The PDK used here is ASAP7 with modified .lib files: the timing, capacitance and power values were changed, while the .lef, .gds and wire RC files are unchanged. All results below are for the modified .lib, and differ from what the original PDK gives.

### src/rtl/ifu_fetch_unit.sv
// Instruction fetch unit: sequential PC generation, one outstanding memory request,
// valid/ready delivery to IDU with control-hazard redirect and wrong-path flush.
module ifu_fetch_unit #(
  parameter logic [31:0] RESET_PC = 32'h3000_0000,
  parameter logic [31:0] PC_STEP  = 32'd4
) (
  input  logic        clock,
  input  logic        reset,
  output logic        mem_req_valid,
  input  logic        mem_req_ready,
  output logic [31:0] mem_req_addr,
  input  logic        mem_rsp_valid,
  input  logic [31:0] mem_rsp_data,
  input  logic        mem_rsp_err,
  output logic        ifu_valid,
  input  logic        ifu_ready,
  output logic [31:0] inst,
  output logic [31:0] ifu_to_idu_pc,
  output logic [63:0] num,
  input  logic        control_hazard,
  input  logic [31:0] branch_target_pc,
  output logic        fetch_err,
  output logic [31:0] fetch_count,
  output logic [31:0] flush_count
);

  // state | meaning
  // REQ   | presenting a fetch request at pc
  // WAIT  | request accepted, waiting for the single response
  // HOLD  | instruction presented to IDU until handshake or redirect
  // HALT  | bus error seen; only reset leaves
  localparam logic [1:0] ST_REQ  = 2'd0;
  localparam logic [1:0] ST_WAIT = 2'd1;
  localparam logic [1:0] ST_HOLD = 2'd2;
  localparam logic [1:0] ST_HALT = 2'd3;

  logic [1:0]  state_q, state_d;
  logic [31:0] pc_q, pc_d;
  logic [31:0] inst_q, inst_d;
  logic [31:0] ipc_q, ipc_d;
  logic [63:0] num_q, num_d;
  logic        drop_q, drop_d;
  logic        err_q, err_d;
  logic [31:0] fcnt_q, fcnt_d;
  logic [31:0] flcnt_q, flcnt_d;
  logic        redirect;

  assign redirect      = control_hazard && (state_q != ST_HALT);
  assign mem_req_valid = (state_q == ST_REQ);
  assign mem_req_addr  = pc_q;
  assign ifu_valid     = (state_q == ST_HOLD) && !control_hazard;
  assign inst          = inst_q;
  assign ifu_to_idu_pc = ipc_q;
  assign num           = num_q;
  assign fetch_err     = err_q;
  assign fetch_count   = fcnt_q;
  assign flush_count   = flcnt_q;

  always_comb begin
    state_d = state_q;
    pc_d    = pc_q;
    inst_d  = inst_q;
    ipc_d   = ipc_q;
    num_d   = num_q;
    drop_d  = drop_q;
    err_d   = err_q;
    fcnt_d  = fcnt_q;
    flcnt_d = flcnt_q;
    case (state_q)
      ST_REQ: begin
        // A redirect coinciding with accept still sends the old address; its response is dropped.
        if (mem_req_ready) begin
          state_d = ST_WAIT;
          drop_d  = redirect;
        end
      end
      ST_WAIT: begin
        if (mem_rsp_valid) begin
          if (drop_q || redirect) begin
            drop_d  = 1'b0;
            state_d = ST_REQ;
          end else if (mem_rsp_err) begin
            err_d   = 1'b1;
            state_d = ST_HALT;
          end else begin
            inst_d  = mem_rsp_data;
            ipc_d   = pc_q;
            num_d   = num_q + 64'd1;
            state_d = ST_HOLD;
          end
        end else if (redirect) begin
          drop_d = 1'b1;
        end
      end
      ST_HOLD: begin
        if (redirect) begin
          state_d = ST_REQ;
        end else if (ifu_ready) begin
          pc_d    = pc_q + PC_STEP;
          fcnt_d  = fcnt_q + 32'd1;
          state_d = ST_REQ;
        end
      end
      default: begin
        state_d = ST_HALT;
      end
    endcase
    if (redirect) begin
      pc_d    = branch_target_pc;
      flcnt_d = flcnt_q + 32'd1;
    end
  end

  always_ff @(posedge clock or posedge reset) begin
    if (reset) begin
      state_q <= ST_REQ;
      pc_q    <= RESET_PC;
      inst_q  <= 32'd0;
      ipc_q   <= 32'd0;
      num_q   <= 64'd0;
      drop_q  <= 1'b0;
      err_q   <= 1'b0;
      fcnt_q  <= 32'd0;
      flcnt_q <= 32'd0;
    end else begin
      state_q <= state_d;
      pc_q    <= pc_d;
      inst_q  <= inst_d;
      ipc_q   <= ipc_d;
      num_q   <= num_d;
      drop_q  <= drop_d;
      err_q   <= err_d;
      fcnt_q  <= fcnt_d;
      flcnt_q <= flcnt_d;
    end
  end

endmodule

### config.mk
export PLATFORM = asap7
export DESIGN_NAME = ifu_fetch_unit
export DESIGN_NICKNAME = d
export VERILOG_FILES = /design/src/rtl/ifu_fetch_unit.sv
export SDC_FILE = /design/constraint.sdc
export NUM_CORES = 1
export LEC_CHECK = 0
export BUFFER_PORTS_ARGS = -buffer_cell BUFx2_ASAP7_75t_R
export CAP_MARGIN = 10
export CORE_MARGIN = 2.5
export CORE_UTILIZATION = 50
export CORNER = TC
export DETAILED_ROUTE_END_ITERATION = 10
export GPL_ROUTABILITY_DRIVEN = 0
export HOLD_SLACK_MARGIN = 10.0
export PLACE_DENSITY_LB_ADDON = 0.12
export SYNTH_ARGS = -nofsm -noshare
export SYNTH_HDL_FRONTEND = slang
export SYNTH_SLANG_ARGS = --single-unit
export TC_NLDM_LIB_FILES = /design/modified/asap7sc7p5t_AO_RVT_TT_nldm_211120.lib /design/modified/asap7sc7p5t_INVBUF_RVT_TT_nldm_220122.lib /design/modified/asap7sc7p5t_OA_RVT_TT_nldm_211120.lib /design/modified/asap7sc7p5t_SIMPLE_RVT_TT_nldm_211120.lib /design/modified/asap7sc7p5t_SEQ_RVT_TT_nldm_220123.lib
export TNS_END_PERCENT = 30
### constraint.sdc
# times in ps, capacitances in fF
create_clock -name clock -period 1000 [get_ports clock]
set_clock_uncertainty 10 [all_clocks]
set_input_delay 250 -clock clock [delete_from_list [all_inputs] [get_ports clock]]
set_output_delay 250 -clock clock [all_outputs]
set_load 10 [all_outputs]
### asap7_excerpts/config.mk
# From asap7/config.mk (excerpt)
# A value set with ?= is a default, which the design's own settings replace.
export DONT_USE_CELLS          = *x1p*_ASAP7* *xp*_ASAP7*
export DONT_USE_CELLS          += SDF* ICG*
export PLACE_DENSITY ?= 0.60
export MIN_ROUTING_LAYER       ?= M2
export MIN_CLK_ROUTING_LAYER   ?= M4
export MAX_ROUTING_LAYER       ?= M7
### asap7_excerpts/tech.lef
# From asap7/lef/asap7_tech_1x_201209.lef (excerpt)
LAYER M2
  TYPE ROUTING ;
  DIRECTION HORIZONTAL ;
  WIDTH 0.018 ;
  PITCH 0.045 0.036 ;
END M2
LAYER M3
  TYPE ROUTING ;
  DIRECTION VERTICAL ;
  PITCH 0.036 ;
  WIDTH 0.018 ;
END M3
LAYER M4
  TYPE ROUTING ;
  DIRECTION HORIZONTAL ;
  PITCH 0.048 ;
  WIDTH 0.024 ;
END M4
LAYER M5
  TYPE ROUTING ;
  DIRECTION VERTICAL ;
  PITCH 0.048 ;
  WIDTH 0.024 ;
END M5
LAYER M6
  TYPE ROUTING ;
  DIRECTION HORIZONTAL ;
  PITCH 0.064 ;
  WIDTH 0.032 ;
END M6
LAYER M7
  TYPE ROUTING ;
  DIRECTION VERTICAL ;
  PITCH 0.064 ;
  WIDTH 0.032 ;
  TYPE ROUTING ;
  DIRECTION VERTICAL ;
END M7
# From asap7/lef/asap7sc7p5t_28_R_1x_220121a.lef (excerpt)
SITE asap7sc7p5t
  CLASS CORE ;
  SIZE 0.054 BY 0.270 ;
END asap7sc7p5t
### asap7_excerpts/setRC.tcl
# From asap7/setRC.tcl (excerpt)
# kohm/um and fF/um, for estimates until the routed wires are extracted.
set_layer_rc -layer M2 -resistance 4.62311E-02 -capacitance 1.84542E-01
set_layer_rc -layer M3 -resistance 3.63251E-02 -capacitance 1.53955E-01
set_layer_rc -layer M4 -resistance 2.03083E-02 -capacitance 1.89434E-01
set_layer_rc -layer M5 -resistance 1.93005E-02 -capacitance 1.71593E-01
set_layer_rc -layer M6 -resistance 1.18619E-02 -capacitance 1.76146E-01
set_layer_rc -layer M7 -resistance 1.25311E-02 -capacitance 1.47030E-01
set_wire_rc -signal -resistance 3.23151E-02 -capacitance 1.73323E-01
set_wire_rc -clock -resistance 5.13971E-02 -capacitance 1.44549E-01
### asap7_excerpts/modified/cells.lib
/* modified .lib: these are not the original PDK's values */
/* An excerpt, not the whole library; the values are the modified ones that the flow read. It holds,
   for a selection of cell families, the type with the most total area after synthesis of the first
   run. It also covers part of the worst setup path after synthesis of the first run. Some of that
   path's arcs have their delay table, with only the index points near the path's slews and loads.
   The other tables are samples, cut to their first index points. All files have the units and
   conditions of the first. Everything else is left out. */
/* /design/modified/asap7sc7p5t_AO_RVT_TT_nldm_211120.lib (modified) */
library (asap7sc7p5t_AO_RVT_TT_nldm_211120) {
  delay_model : table_lookup;
  capacitive_load_unit (1,ff);
  leakage_power_unit : "1pW";
  time_unit : "1ps";
  voltage_unit : "1V";
  nom_voltage : 0.7;
  lu_table_template (delay_template_7x7_x1) {
    variable_1 : input_net_transition;
    variable_2 : total_output_net_capacitance;
  }
  cell (AO21x1_ASAP7_75t_R) {
    area : 0.08748;
    leakage_power () {
      value : 52.1732;
    }
    pin (Y) {
      direction : output;
      function : "(A1 * A2) + (B)";
      max_capacitance : 46.08;
      timing () {
        related_pin : "A1";
        timing_sense : positive_unate;
        timing_type : combinational;
        cell_rise (delay_template_7x7_x1) {
          index_1 ("5, 10");
          index_2 ("0.72, 1.44");
          values ( \
            "20.5308, 24.5604", \
            "21.895, 25.9227" \
          );
        }
      }
    }
    pin (A1) {
      direction : input;
      capacitance : 0.389217;
    }
    pin (A2) {
      direction : input;
      capacitance : 0.399014;
    }
    pin (B) {
      direction : input;
      capacitance : 0.399516;
    }
  }
}
/* /design/modified/asap7sc7p5t_INVBUF_RVT_TT_nldm_220122.lib (modified) */
library (asap7sc7p5t_INVBUF_RVT_TT_nldm_211120) {
  lu_table_template (delay_template_7x7_x1) {
    variable_1 : input_net_transition;
    variable_2 : total_output_net_capacitance;
  }
  cell (BUFx2_ASAP7_75t_R) {
    area : 0.0729;
    leakage_power () {
      value : 76.3986;
    }
    pin (Y) {
      direction : output;
      function : "A";
      max_capacitance : 92.16;
      timing () {
        related_pin : "A";
        timing_sense : positive_unate;
        timing_type : combinational;
        cell_rise (delay_template_7x7_x1) {
          index_1 ("5, 10");
          index_2 ("1.44, 2.88, 5.76");
          values ( \
            "19.8814, 23.7739, 30.7881", \
            "21.9683, 25.779, 32.9218" \
          );
        }
      }
    }
    pin (A) {
      direction : input;
      capacitance : 0.438109;
    }
  }
  cell (INVx1_ASAP7_75t_R) {
    area : 0.04374;
    leakage_power () {
      value : 31.7185;
    }
    pin (Y) {
      direction : output;
      function : "!A";
      max_capacitance : 46.08;
      timing () {
        related_pin : "A";
        timing_sense : negative_unate;
        timing_type : combinational;
        cell_rise (delay_template_7x7_x1) {
          index_1 ("5, 10, 20");
          index_2 ("0.72, 1.44, 2.88, 5.76");
          values ( \
            "6.49272, 9.25077, 14.641, 25.3571", \
            "8.1774, 10.9189, 16.2741, 27.0137", \
            "10.8976, 14.3525, 19.8947, 30.51" \
          );
        }
      }
    }
    pin (A) {
      direction : input;
      capacitance : 0.402953;
    }
  }
}
/* /design/modified/asap7sc7p5t_OA_RVT_TT_nldm_211120.lib (modified) */
library (asap7sc7p5t_OA_RVT_TT_nldm_211120) {
  lu_table_template (delay_template_7x7_x1) {
    variable_1 : input_net_transition;
    variable_2 : total_output_net_capacitance;
  }
  cell (OA21x2_ASAP7_75t_R) {
    area : 0.10206;
    leakage_power () {
      value : 112.028;
    }
    pin (Y) {
      direction : output;
      function : "(A1 * B) + (A2 * B)";
      max_capacitance : 92.16;
      timing () {
        related_pin : "A1";
        timing_sense : positive_unate;
        timing_type : combinational;
        cell_rise (delay_template_7x7_x1) {
          index_1 ("5, 10");
          index_2 ("1.44, 2.88");
          values ( \
            "17.6693, 20.7587", \
            "18.9433, 22.0306" \
          );
        }
      }
    }
    pin (A1) {
      direction : input;
      capacitance : 0.471481;
    }
    pin (A2) {
      direction : input;
      capacitance : 0.497157;
    }
    pin (B) {
      direction : input;
      capacitance : 0.486756;
    }
  }
}
/* /design/modified/asap7sc7p5t_SIMPLE_RVT_TT_nldm_211120.lib (modified) */
library (asap7sc7p5t_SIMPLE_RVT_TT_nldm_211120) {
  lu_table_template (delay_template_7x7_x1) {
    variable_1 : input_net_transition;
    variable_2 : total_output_net_capacitance;
  }
  power_lut_template (power_template_7x7_x1) {
    variable_1 : input_transition_time;
    variable_2 : total_output_net_capacitance;
  }
  cell (AND2x2_ASAP7_75t_R) {
    area : 0.08748;
    leakage_power () {
      value : 64.408;
    }
    pin (Y) {
      direction : output;
      function : "(A * B)";
      max_capacitance : 92.16;
    }
    pin (A) {
      direction : input;
      capacitance : 0.468826;
    }
    pin (B) {
      direction : input;
      capacitance : 0.510532;
    }
  }
  cell (AND3x1_ASAP7_75t_R) {
    area : 0.08748;
    pin (Y) {
      direction : output;
      function : "(A * B * C)";
      max_capacitance : 46.08;
      timing () {
        related_pin : "C";
        timing_sense : positive_unate;
        timing_type : combinational;
        cell_rise (delay_template_7x7_x1) {
          index_1 ("20, 40");
          index_2 ("2.88, 5.76, 11.52, 23.04");
          values ( \
            "43.8187, 58.1064, 85.7707, 140.746", \
            "47.558, 61.9147, 89.6101, 144.582" \
          );
        }
      }
    }
    pin (A) {
      direction : input;
      capacitance : 0.572062;
    }
    pin (B) {
      direction : input;
      capacitance : 0.536425;
    }
    pin (C) {
      direction : input;
      capacitance : 0.535721;
    }
  }
  cell (NAND3x1_ASAP7_75t_R) {
    area : 0.16038;
    leakage_power () {
      value : 60.8327;
    }
    pin (Y) {
      direction : output;
      function : "(!A) + (!B) + (!C)";
      max_capacitance : 46.08;
      timing () {
        related_pin : "A";
        timing_sense : negative_unate;
        timing_type : combinational;
        cell_rise (delay_template_7x7_x1) {
          index_1 ("5, 10, 20");
          index_2 ("0.72, 1.44, 2.88");
          values ( \
            "13.2187, 17.5603, 25.6567", \
            "15.4473, 19.8137, 27.9321", \
            "20.0101, 24.5367, 32.5362" \
          );
        }
      }
    }
    pin (A) {
      direction : input;
      capacitance : 0.970185;
    }
    pin (B) {
      direction : input;
      capacitance : 0.945248;
    }
    pin (C) {
      direction : input;
      capacitance : 0.906;
    }
  }
  cell (NOR2x1_ASAP7_75t_R) {
    area : 0.08748;
    leakage_power () {
      value : 50.0583;
    }
    pin (Y) {
      direction : output;
      function : "(!A * !B)";
      max_capacitance : 46.08;
      timing () {
        related_pin : "A";
        timing_sense : negative_unate;
        timing_type : combinational;
        cell_rise (delay_template_7x7_x1) {
          index_1 ("5, 10");
          index_2 ("0.72, 1.44");
          values ( \
            "7.31197, 9.52236", \
            "8.49657, 10.7244" \
          );
        }
      }
    }
    pin (A) {
      direction : input;
      capacitance : 0.690938;
    }
    pin (B) {
      direction : input;
      capacitance : 0.701854;
    }
  }
  cell (OR3x1_ASAP7_75t_R) {
    area : 0.08748;
    leakage_power () {
      value : 86.9321;
    }
    pin (Y) {
      direction : output;
      function : "(A) + (B) + (C)";
      max_capacitance : 46.08;
      timing () {
        related_pin : "A";
        timing_sense : positive_unate;
        timing_type : combinational;
        cell_rise (delay_template_7x7_x1) {
          index_1 ("5, 10");
          index_2 ("0.72, 1.44");
          values ( \
            "10.2446, 12.601", \
            "11.5349, 13.8869" \
          );
        }
      }
      internal_power () {
        related_pin : "C";
        rise_power (power_template_7x7_x1) {
          index_1 ("5, 10, 20");
          index_2 ("0.72, 1.44, 2.88");
          values ( \
            "0.0917685, 0.095608, 0.0989206", \
            "0.088385, 0.0921531, 0.0960668", \
            "0.0848632, 0.0878096, 0.0910297" \
          );
        }
      }
    }
    pin (A) {
      direction : input;
      capacitance : 0.408141;
    }
    pin (B) {
      direction : input;
      capacitance : 0.381613;
    }
    pin (C) {
      direction : input;
      capacitance : 0.38181;
    }
  }
  cell (TIEHIx1_ASAP7_75t_R) {
    area : 0.04374;
    leakage_power () {
      value : 0.359502;
    }
    pin (H) {
      direction : output;
      function : "1";
    }
  }
  cell (XNOR2x2_ASAP7_75t_R) {
    area : 0.16038;
    leakage_power () {
      value : 99.3455;
    }
    pin (Y) {
      direction : output;
      function : "(A * B) + (!A * !B)";
      max_capacitance : 92.16;
      timing () {
        related_pin : "A";
        timing_sense : positive_unate;
        timing_type : combinational;
        when : "B";
        cell_rise (delay_template_7x7_x1) {
          index_1 ("5, 10");
          index_2 ("1.44, 2.88, 5.76");
          values ( \
            "18.9925, 22.1977, 27.7022", \
            "19.9939, 23.1987, 28.7042" \
          );
        }
      }
      internal_power () {
        related_pin : "B";
        when : "!A";
        rise_power (power_template_7x7_x1) {
          index_1 ("5, 10");
          index_2 ("1.44, 2.88");
          values ( \
            "0.587629, 0.597035", \
            "0.582878, 0.591894" \
          );
        }
      }
    }
    pin (A) {
      direction : input;
      capacitance : 0.739218;
    }
    pin (B) {
      direction : input;
      capacitance : 0.714664;
    }
  }
}
/* /design/modified/asap7sc7p5t_SEQ_RVT_TT_nldm_220123.lib (modified) */
library (asap7sc7p5t_SEQ_RVT_TT_nldm_220123) {
  lu_table_template (delay_template_7x7) {
    variable_1 : input_net_transition;
    variable_2 : total_output_net_capacitance;
  }
  power_lut_template (passive_power_template_7x1) {
    variable_1 : input_transition_time;
  }
  cell (DFFASRHQNx1_ASAP7_75t_R) {
    area : 0.37908;
    leakage_power () {
      value : 222.187;
    }
    pin (QN) {
      direction : output;
      function : "IQN";
      max_capacitance : 46.08;
      timing () {
        related_pin : "CLK";
        timing_sense : non_unate;
        timing_type : rising_edge;
        cell_rise (delay_template_7x7) {
          index_1 ("5, 10");
          index_2 ("0.72, 1.44");
          values ( \
            "72.8261, 80.1911", \
            "75.2752, 82.6378" \
          );
        }
      }
    }
    pin (CLK) {
      direction : input;
      capacitance : 0.421238;
      internal_power () {
        when : "(!D * !RESETN * !SETN * !QN)";
        rise_power (passive_power_template_7x1) {
          index_1 ("5, 10");
          values ( \
            "0.320417, 0.31693" \
          );
        }
      }
    }
    pin (D) {
      direction : input;
      capacitance : 0.511128;
    }
    pin (RESETN) {
      direction : input;
      capacitance : 0.673209;
    }
    pin (SETN) {
      direction : input;
      capacitance : 0.9823;
    }
    ff (IQN,IQNN) {
      clear : "!SETN";
      clocked_on : "CLK";
      next_state : "!D";
      preset : "!RESETN";
    }
  }
}
# results with the modified .lib
# Word-level counts from Yosys, hierarchy flattened

Index checks and enable logic that the tools add are counted.

Flip-flop bits (word level): 228
Bits of input ports: 71
Output and inout port bits: 227

Add/sub/neg operators: 4
Equal/unequal tests: 8
Multiplexer cells: 15
Bitwise gates (word level): 3
Reductions and logical operators: 14

Operators by type and width:

| operator                                              | number |
|---|---|
| 2-to-1 mux 32 bit                                     | 3 |
| adder 32 x 1 -> 32 bit, second input constant         | 2 |
| adder 64 x 1 -> 64 bit, second input constant         | 1 |
| adder 32 x 3 -> 32 bit, second input constant         | 1 |
| AND reduction 4 bit                                   | 3 |
| 2-to-1 mux 2 bit                                      | 5 |
| inequality test 3 bit, second input constant          | 3 |
| case mux 2 bit (3 select lines)                       | 1 |
| AND reduction 3 bit                                   | 2 |
| nonzero test 2 bit                                    | 3 |
| 2-to-1 mux 1 bit                                      | 5 |
| inequality test 2 bit, second input constant          | 2 |
| NOT 1 bit                                             | 3 |
| == test 2 x 1 -> 1 bit, second input constant         | 1 |
| == test 2 bit, second input constant                  | 1 |
| logical AND 1 bit                                     | 2 |
| logical NOT 2 bit                                     | 1 |
| inequality test 2 x 1 -> 1 bit, second input constant | 1 |
| case mux 1 bit (2 select lines)                       | 1 |
| AND reduction 2 bit                                   | 1 |
| logical NOT 1 bit                                     | 1 |
| logical OR 1 bit                                      | 1 |

# Logic depth before layout (Yosys ltp)

Gate-level depths: netlist of the first run.

Word-level depth: 6
Depth in mapped cells: 8
Mapped depth without buffers: 6

# Worst setup path before layout of the first run

Ideal clock, no wire load.

Kind: in2out
From: input port control_hazard
To: output port ifu_valid
Arrival: 340.7 ps
Data required time: 740.0 ps
Path slack: 399.3 ps
Cell stages on the path: 2
Path buffers: 0
Cells stage by stage: INVx1 > AND3x1

Longest elaborated chain between the ends: 2

RTL lines:

| what              | RTL line | source |
|---|---|---|
| from (decl)       | 20       | `input logic control_hazard,` |
| logical NOT 1 bit | 51       | `assign ifu_valid = (state_q == ST_HOLD) && !control_hazard;` |
| logical AND 1 bit | 51       |  |
| to (decl)         | 15       | `output logic ifu_valid,` |

No other way between the ends.

# Worst setup path after layout of the first run

Ends and elaborated chain as after synthesis.

# The excerpt's cells in the synthesized netlist of the first run

Cells by type:

| library cell     | number | area (sq um) |
|---|---|---|
| DFFASRHQNx1      | 228    | 86.430 |
| XNOR2x2          | 125    | 20.048 |
| OR3x1            | 137    | 11.985 |
| INVx1            | 240    | 10.498 |
| OA21x2           | 71     | 7.246 |
| BUFx2            | 60     | 4.374 |
| AO21x1           | 32     | 2.799 |
| AND2x2           | 31     | 2.712 |
| NOR2x1           | 27     | 2.362 |
| AND3x1           | 11     | 0.962 |
| NAND3x1          | 1      | 0.160 |
| TIEHIx1          | 1      | 0.044 |
| other types (14) | 177    | 19.421 |
| all cells        | 1141   | 169.041 |

# Worst setup path after synthesis of the first run, arc by arc

Ideal clock, no wire load.

Kind: in2out
Arrival at the input port: 250.0 ps

Arc by arc:

| library cell | pins   | edges        | input transition (ps) | output load (fF) | arc delay (ps) | output arrival (ps) |
|---|---|---|---|---|---|---|
| INVx1        | A -> Y | fall -> rise | 0.0                   | 2.53             | 11.7           | 261.7 |
| AND3x1       | C -> Y | rise -> rise | 22.7                  | 10.00            | 79.0           | 340.7 |

Arrival: 340.7 ps
Data required time: 740.0 ps
Path slack: 399.3 ps

# results with the modified .lib
==> summary.md, run 1 <==
| Metric | Value |
|---|---|
| Layout cell share with drive strength beyond 1 | approximately 38% |
| Critical path type | primary input to primary output |
| Grt ovf | 0 |
| Setup crit end kind | primary output |
| Fillers | 1,836 |
| Setup Buffers After CTS | 0 |
| Ports | 298 |
| Crit-path cells | BUFx2 -> INVx1 -> AND3x1 -> BUFx2 |
| TNS Setup | 0 ps |
| Most used cell along the critical path | BUFx2 |
| Worst hold path startpoint | fetch_err |
| Vias/cell | 6.87 |
| Measured slew at the worst slew-check pin | 214 ps |
| Worst vdd ir | 1.76 mV |
| CTS tree | done |
| Initial core utilization | between 50 and 60% |
| Routed len/inst | 2.41 um |
| MaxCap Viol Count | 0 |
| CP peak stage delay | approximately 45 ps |
| Clock Latency Late Sink | 105 ps |
| Clock buffer depth | 3 |
| Root buffer cell | BUFx4 |
| Power Dens Cells | 6240 mW/mm^2 |
| Total CTS buffers | 34 |
| Critical Path AT | 373 ps |
| Status | completed |
| Hpwl dp | 3340 um |
| H-tree Lvls | 2 |
| Final nets | 1,712 |
| FF-to-FF path depth | 7 |
| Crit path max fanout | 6 |
| Core ar. | 331 um^2 |
| Seq cells post-synth | 228 |
| R2r endpoint | num[55] |
| Comb power frac | roughly 45% |
| 1st-iter DRT viols | 251 |
| Worst-path clk slew | 16 ps |
| RR Startpoint | state_q[1] |
| Diode count | 0 |
| Worst min path class | flip-flop to flip-flop |
| Total power | 0.00130 W |
| CTS Hold Bufs | 0 |
| Worst path slowest cell | BUFx2 |
| Vias | about 12,000 |
| Tcrit/Tclk final | 63.3% |
| Max_slew headroom | 33.2% |
| CTS resizes | 0 |
| Int Power | ~0.00080 W |
| Count of buffer and inverter cells on the critical path | 3 |
| Die area | around 550 um^2 |
| Clock share of power | 22.8% |
| Overall Global Routing Usage | under 10% |
| Fmax | roughly 1600 MHz |
| Area Growth Syn to Fin | 23.2% |
| RSZ-0062 raised after global routing | no |
| Final hold violation count | 0 |
| Largest net degree at the start of global routing | 102 |
| Hold Path End | fetch_err |
| Die X | 23.4 um |
| Hold path cells | 1 |
| Post-synthesis cell area | 169 um^2 |
| Avg Inst Size Synth | 0.148 um^2 |
| DIE HEIGHT | 23.4 um |
| CTS sink cnt | about 230 |
| Vias in the first global route | 11,184 |
| Final ANT Viol Nets | 0 |
| Synth Warn # | 1 |
| Crit path max-delay family | buffers and inverters |
| FF-to-FF setup slack | roughly 460 ps |
| Switching power total | roughly 0.00050 W |
| Synth cell types | 26 |
| Critical path launch point type | primary input |
| Leakage power | between 90 and 100 nW |
| Final min period | 633 ps |
| Cells after Synth | 1,141 |
| Final setup viols | 0 |
| Switching share of power | 38.2% |
| Drt drc | 0 |
| Max-slew violation count | 0 |
| CP required | 740 ps |
| 1st-pass router iterations | 4 |
| Seq/Total Area, Yosys | 51.1% |
| First-pass GRT wire length | between 6000 and 7000 um |
| PortBufs | roughly 300 |
| Power share of the sequential group | 32.5% |
| Std-Cell Rows | 67 |
| WL final | 4340 um |
final cells by class:
type                            instances  area (um^2)  area share (%)
Clock buffer                           55         7.73            3.71
Tie cell                              228         9.97            4.79
Sequential cell                       228         86.4            41.5
Inverter                              241         10.6            5.10
Clock inverter                          5        0.379           0.182
Multi-Input combinational cell        605         66.9            32.1
Timing Repair Buffer                  303         22.2            10.7
Tap cell                              134         3.91            1.88
synthesized netlist by cell type:
| cell type | instances | area share (%) |
|---|---|---|
| AND2x2 | 31 | 1.6 |
| AND2x4 | 1 | 0.086 |
| AND3x1 | 11 | 0.57 |
| AND4x1 | 1 | 0.060 |
| AO21x1 | 32 | 1.7 |
| AO31x2 | 1 | 0.14 |
| AOI21x1 | 4 | 0.28 |
| BUFx2 | 60 | 2.6 |
| BUFx3 | 3 | 0.16 |
| BUFx6f | 3 | 0.26 |
| DFFASRHQNx1 | 228 | 51 |
| INVx1 | 240 | 6.2 |
| INVx2 | 1 | 0.035 |
| NAND3x1 | 1 | 0.095 |
| NOR2x1 | 27 | 1.4 |
| OA211x2 | 8 | 0.55 |
| OA21x2 | 71 | 4.3 |
| OA22x2 | 1 | 0.086 |
| OAI21x1 | 14 | 0.97 |
| OR2x2 | 24 | 1.2 |
| OR3x1 | 137 | 7.1 |
| OR4x1 | 71 | 4.3 |
| OR5x1 | 38 | 2.6 |
| TIEHIx1 | 1 | 0.026 |
| XNOR2x1 | 7 | 0.72 |
| XNOR2x2 | 125 | 12 |
flip-flops by register name, summed over array words and instances (netlist names):
signal / count
drop_q: 1
fetch_count: 32
fetch_err: 1
flush_count: 32
ifu_to_idu_pc: 32
inst: 32
mem_req_addr: 32
num: 64
state_q: 2
layout by cell type (no fill, tap or decap), drive strengths merged, types with 4 or more instances in the layout:
cell type | netlist | layout
DFFASRHQN | 228 | 228
OA211 | 8 | 8
OR3 | 137 | 137
TIEHI | 1 | 228
NOR2 | 27 | 27
AND2 | 32 | 32
OA21 | 71 | 71
INV | 241 | 246
AO21 | 32 | 32
OR5 | 38 | 38
OAI21 | 14 | 14
AND3 | 11 | 11
OR4 | 71 | 71
AOI21 | 4 | 4
XNOR2 | 132 | 132
OR2 | 24 | 24
BUF | 66 | 358
worst max-delay path by stage:
stage | from | to | depth (start not counted)
2_1_floorplan | reset | mem_req_addr[28] | 1
3_3_place_gp | mem_rsp_valid | num[55] | 8
3_5_place_dp | mem_rsp_valid | num[55] | 8
4_1_cts | control_hazard | ifu_valid | 4
5_1_grt | control_hazard | ifu_valid | 4
6_report | control_hazard | ifu_valid | 4
power groups by stage:
stage,combinational [W],clock [W],sequential (W)
floorplan,0.000469,0,0.000422
global placement,0.000583,0,0.000428
finish,0.000581,0.000296,0.000423
detailed placement,0.000585,0,0.000429
CTS,0.000586,0.000298,0.000423
global route,0.000601,0.000308,0.000427
layer usage:
metal	track usage, %	wire, um
M7	0	0
M6	0	0
M5	4.04	312
M4	5.37	617
M3	16.7	1900
M2	19.4	1510
cell families (layout without fill, tap and decap cells):
logic type,count (synthesis),in the layout,share of synthesized area (%)
AND/OR/NAND/NOR,342,342,19.1
AO/OA/AOI/OAI,131,131,7.96
flip-flops,228,228,51.1
buffers and inverters,307,604,9.25
other,1,228,0.0259
XOR/XNOR,132,132,12.6
stage by stage:
step | utilization [%] | hold WS (ps) | setup slack (ps) | instance area [um^2] | instances
floorplan | - | 57.9 | 332 | 179 | 1368
global placement | 60.4 | 60.6 | 339 | 200 | 1739
detailed placement | 60.4 | 60.8 | 340 | 200 | 1739
CTS | 62.9 | 60.7 | 368 | 208 | 1799
global route | 62.9 | 63.6 | 364 | 208 | 1799
finish | 62.9 | 60.2 | 367 | 208 | 1799
No activity file was read; power rests on OpenSTA's default activity.
==> run 2: changes to the inputs <==
--- a/config.mk
+++ b/config.mk
@@ -8,7 +8,7 @@
 export BUFFER_PORTS_ARGS = -buffer_cell BUFx2_ASAP7_75t_R
 export CAP_MARGIN = 10
 export CORE_MARGIN = 2.5
-export CORE_UTILIZATION = 50
+export CORE_UTILIZATION = 56
 export CORNER = TC
 export DETAILED_ROUTE_END_ITERATION = 10
 export GPL_ROUTABILITY_DRIVEN = 0
==> constraint.sdc (replaced) <==
# times in ps, capacitances in fF
create_clock -name clock -period 635 [get_ports clock]
set_clock_uncertainty 10 [all_clocks]
set_input_delay 158.75 -clock clock [delete_from_list [all_inputs] [get_ports clock]]
set_output_delay 158.75 -clock clock [all_outputs]
set_load 10 [all_outputs]
# results with the modified .lib
==> summary.md, run 2 (synthesis gave the netlist of run 1 again) <==
| Metric | Value |
|---|---|
| Final ANT Viol Nets | 0 |
| Total CTS buffers | 31 |
| Core ar. | about 290 um^2 |
| R2r endpoint | inst[22] |
| Post-route insts no fill | between 1,500 and 2,000 |
| Die X | between 20 and 25 um |
| Max-slew violation count | 0 |
| CTS resizes | 0 |
| Root buffer cell | BUFx4 |
| Place WS | 143 ps |
| Fmax | 1930 MHz |
| First-pass GRT wire length | between 6000 and 7000 um |
| FF-to-FF setup slack | 189 ps |
| Std-Cell Rows | 63 |
| CP required | around 470 ps |
| Placed insts | 1,733 |
| H-tree Lvls | 1 |
| Largest register FFs | 64 |
| Crit path max fanout | 8 |
| Power Dens Cells | 9710 mW/mm^2 |
| Worst min path class | primary input to async pin |
| Max_slew headroom | 32.7% |
| Overall Global Routing Usage | approximately 9.9% |
| Setup ws final | about 120 ps |
| TNS Setup | 0 ps |
| Total power | 0.00202 W |
| Final nets | between 1,500 and 2,000 |
| Status | completed |
| MaxCap Viol Count | 0 |
| Vias in the first global route | 11,163 |
| Setup crit end kind | primary output |
| Worst vdd ir | between 6 and 7 mV |
| Final setup viols | 0 |
| Area Growth Syn to Fin | 22.8% |
| CTS sink cnt | 228 |
| Setup Buffers After CTS | 0 |
| Vias | 12,350 |
| Clock buffer depth | 3 |
| Layout cell share with drive strength beyond 1 | 37.6% |
| Leakage power | 92.5 nW |
| PortBufs | 297 |
| Worst-path clk slew | 18 ps |
| Drt drc | 0 |
| Clock Latency Late Sink | 113 ps |
| WL final | 4290 um |
| RR Startpoint | state_q[1] |
| Measured slew at the worst slew-check pin | 215 ps |
| Grt ovf | 0 |
| RSZ-0062 raised after global routing | no |
| Final Util | 70.4% |
| CTS Hold Bufs | 0 |
| Routed len/inst | approximately 2.4 um |
| CTS tree | done |
| Initial core utilization | 57.3% |
| Final min period | 519 ps |
| Ports | 298 |
| Critical path launch point type | flip-flop |
| Die area | approximately 500 um^2 |
| FF-to-FF path depth | 5 |
| Critical path type | flip-flop to primary output |
| 1st-iter DRT viols | 241 |
| Tcrit/Tclk final | approximately four fifths |
| Largest net degree at the start of global routing | 99 |
| Most frequent cells in the layout | BUFx2 (313), INVx1 (239), DFFASRHQNx1 (228), TIEHIx1 (228), OR3x1 (137) |
| Commonest non-fill, non-tap cell in the layout | BUFx2 |
| Vias/cell | 6.90 |
| Diode count | 0 |
| Critical Path AT | 350 ps |
| Hpwl dp | 3340 um |
| 1st-pass router iterations | 4 |
| Final hold violation count | 0 |
| DIE HEIGHT | 22.4 um |
run 2: cell type report:
class | instances | area [um^2]
clock buffers | 55 | 7.30
clock inverters | 1 | 0.321
fillers | 1566 | 87.2
inverters | 241 | 10.6
multi-input cells | 605 | 66.9
flip-flops and latches | 228 | 86.4
well taps | 126 | 3.67
tie cells | 228 | 9.97
repair buffers | 305 | 22.4
run 2: metrics by stage:
| stage | hold slack (ps) | cell area, um^2 |
|---|---|---|
| 2_1_floorplan | 57.9 | 179 |
| 3_3_place_gp | 61.1 | 200 |
| 3_5_place_dp | 63.1 | 200 |
| 4_1_cts | 44.1 | 208 |
| 5_1_grt | 33.6 | 208 |
| 6_report | 39.8 | 208 |
run 2: worst max path at each step:
stage,start,endpoint,slack [ps]
floorplan,reset,mem_req_addr[28],59
global placement,mem_rsp_valid,num[0],141
detailed placement,mem_rsp_valid,num[0],143
CTS,state_q[1],ifu_valid,114
global route,state_q[1],ifu_valid,97
finish,state_q[1],ifu_valid,116
run 2: critical path, stage by stage, from the launching register on:
cell and delay (ps):
DFFASRHQNx1 114, INVx1 38, AND3x1 38, BUFx2 45
run 2: power by group:
part           switching (W)  leakage [nW]  internal (W)
clock network       0.000138          5.25      0.000296
registers          0.0000529          30.1      0.000613
logic               0.000586          57.1      0.000331
total               0.000776          92.5       0.00124
run 2: metal layers:
metal | vias up | wire length, um | global-route usage [%]
M1 | 4446 | - | -
M2 | 6671 | 1380 | 20.9
M3 | 988 | 1930 | 18.7
M4 | 239 | 691 | 5.83
M5 | 6 | 286 | 3.80
M6 | 0 | 0 | 0
M7 | - | 0 | 0
==> run 3: changes to the inputs <==
==> constraint.sdc (replaced) <==
# times in ps, capacitances in fF
create_clock -name clock -period 490 [get_ports clock]
set_clock_uncertainty 10 [all_clocks]
set_input_delay 122.5 -clock clock [delete_from_list [all_inputs] [get_ports clock]]
set_output_delay 122.5 -clock clock [all_outputs]
set_load 10 [all_outputs]
# results with the modified .lib
==> summary.md, run 3 (synthesis gave the netlist of run 1 again) <==
| Metric | Value |
|---|---|
| Core ar. | 295 um^2 |
| Vias/cell | about 6.9 |
| Final setup viols | 0 |
| Worst min path class | primary input to flip-flop |
| TNS Setup | 0 ps |
| PortBufs | 297 |
| Overall Global Routing Usage | under 10% |
| CTS resizes | 0 |
| Die X | 22.4 um |
| Diode count | 0 |
| M4 WL post-DR | 675 um |
| Tcrit/Tclk final | 95.6% |
| Status | completed |
| MaxCap Viol Count | 0 |
| Switching share of power | 38.6% |
| Final ANT Viol Nets | 0 |
| Hold path cells | 2 |
| M2 WL | roughly 1400 um |
| Vias in the first global route | 11,105 |
| Worst vdd ir | 8.38 mV |
| Ports | roughly 300 |
| 1st-pass router iterations | 4 |
| H-tree Lvls | 1 |
| Clock share of power | 21.7% |
| Int Power | 0.00161 W |
| Root buffer cell | BUFx4 |
| Largest net degree at the start of global routing | 85 |
| Max_slew headroom | 28.0% |
| RSZ-0062 raised after global routing | no |
| Std-Cell Rows | 63 |
| Initial core utilization | 57.3% |
| WL M3 | 1950 um |
| Design area | 209 um^2 |
| Power share of the sequential group | 32.8% |
| CTS tree | done |
| Grt ovf | 0 |
| DIE HEIGHT | 22.4 um |
| Worst-path clk slew | about 17 ps |
| Place WS | 70.5 ps |
| 1st-iter DRT viols | between 300 and 400 |
| Die area | 501 um^2 |
| Fmax | 2130 MHz |
| WL final | 4330 um |
| Leakage power | 93.6 nW |
| Final min period | 469 ps |
| Final hold violation count | 0 |
| Vias | 12,444 |
| Clock buffer depth | 3 |
| Critical path type | flip-flop to primary output |
| CTS sink cnt | 228 |
| Setup ws final | about 21 ps |
| Measured slew at the worst slew-check pin | around 230 ps |
| Placed inst area | about 200 um^2 |
| FF-to-FF path depth | 5 |
| First-pass GRT wire length | 6400 um |
| Layout cell share with drive strength beyond 1 | 38.1% |
| Routed len/inst | 2.40 um |
| Largest register FFs | 64 |
| Comb power frac | 45.5% |
| Crit path max fanout | 6 |
| Setup crit end kind | primary output |
| Hpwl dp | roughly 3400 um |
| Switching power total | 0.00101 W |
| Max-slew violation count | 0 |
| Total CTS buffers | 31 |
| Critical path launch point type | flip-flop |
| Area Growth Syn to Fin | 23.6% |
| CP required | roughly 360 ps |
| Power Dens Cells | 12,600 mW/mm^2 |
| Most frequent cells in the layout | BUFx2 (314), INVx1 (239), DFFASRHQNx1 (228), TIEHIx1 (228), OR3x1 (137) |
| Hold slack | 17.5 ps |
| Commonest non-fill, non-tap cell in the layout | BUFx2 |
| Critical Path AT | 336 ps |
| Final nets | around 1,700 |
| Drt drc | 0 |
| Clock Latency Late Sink | 117 ps |
-- run 3: cell count changes in the layout (fill, tap and decap cells not counted) --
cell / previous run / this run
BUFx2: 313 / 314
BUFx3: 7 / 8
BUFx4f: 8 / 11
BUFx6f: 1 / 4
CKINVDCx5p33: 1 / 0
INVx3: 0 / 6
INVx4: 0 / 2
-- run 3: power by group through the flow --
| stage | sequential (W) | clock [W] | combinational [W] |
|---|---|---|---|
| floorplan | 0.000861 | 0 | 0.000957 |
| global placement | 0.000872 | 0 | 0.00119 |
| detailed placement | 0.000875 | 0 | 0.00119 |
| CTS | 0.000861 | 0.000574 | 0.00120 |
| global route | 0.000869 | 0.000595 | 0.00123 |
| finish | 0.000861 | 0.000569 | 0.00120 |
-- run 3: path summary, 6_finish.rpt --
check | start | endpoint | slack, ps
max in group asynchronous | reset | inst[21] | 247
setup / recovery | state_q[1] | ifu_valid | 21
hold / removal | branch_target_pc[21] | mem_req_addr[21] | 18
setup reg to reg | state_q[0] | num[55] | 88
min in group asynchronous | reset | flush_count[29] | 30
hold reg to reg | fetch_err | fetch_err | 63
-- run 3: timing repair --
item / CTS / global route
endpoints found under the setup margin: 0 / 1
hold buffers: 3 / 6
hold endpoints to repair: 20 / 12
setup buffers: 0 / 2
-- run 3: cell type report --
type                    instances  area (um^2)
flip-flops and latches        228         86.4
fillers                      1583         85.9
multi-input cells             605         66.9
repair buffers                318         23.6
inverters                     241         10.6
tie cells                     228         9.97
clock buffers                  50         7.07
well taps                     126         3.67
clock inverters                 8        0.612
-- run 3: critical path, stage by stage, from the launching register on --
cell and delay (ps):
DFFASRHQNx1 104, INVx1 33, AND3x1 37, BUFx2 45
-- run 3: stage by stage --
| step | instances | power [W] | util, % |
|---|---|---|---|
| 2_1_floorplan | 1368 | 0.00182 | - |
| 3_3_place_gp | 1735 | 0.00206 | 68.0 |
| 3_5_place_dp | 1735 | 0.00207 | 68.0 |
| 4_1_cts | 1796 | 0.00263 | 70.6 |
| 5_1_grt | 1804 | 0.00270 | 70.9 |
| 6_report | 1804 | 0.00263 | 70.9 |
-- run 3: layer usage --
| layer | vias to the layer above | track usage [%] | part of all wire (%) |
|---|---|---|---|
| M3 | 932 | 18.5 | 45 |
| M5 | 6 | 4.03 | 7.0 |
| M1 | 4471 | - | - |
| M6 | 0 | 0 | 0 |
| M2 | 6806 | 20.7 | 32 |
| M4 | 229 | 5.76 | 16 |
| M7 | - | 0 | 0 |
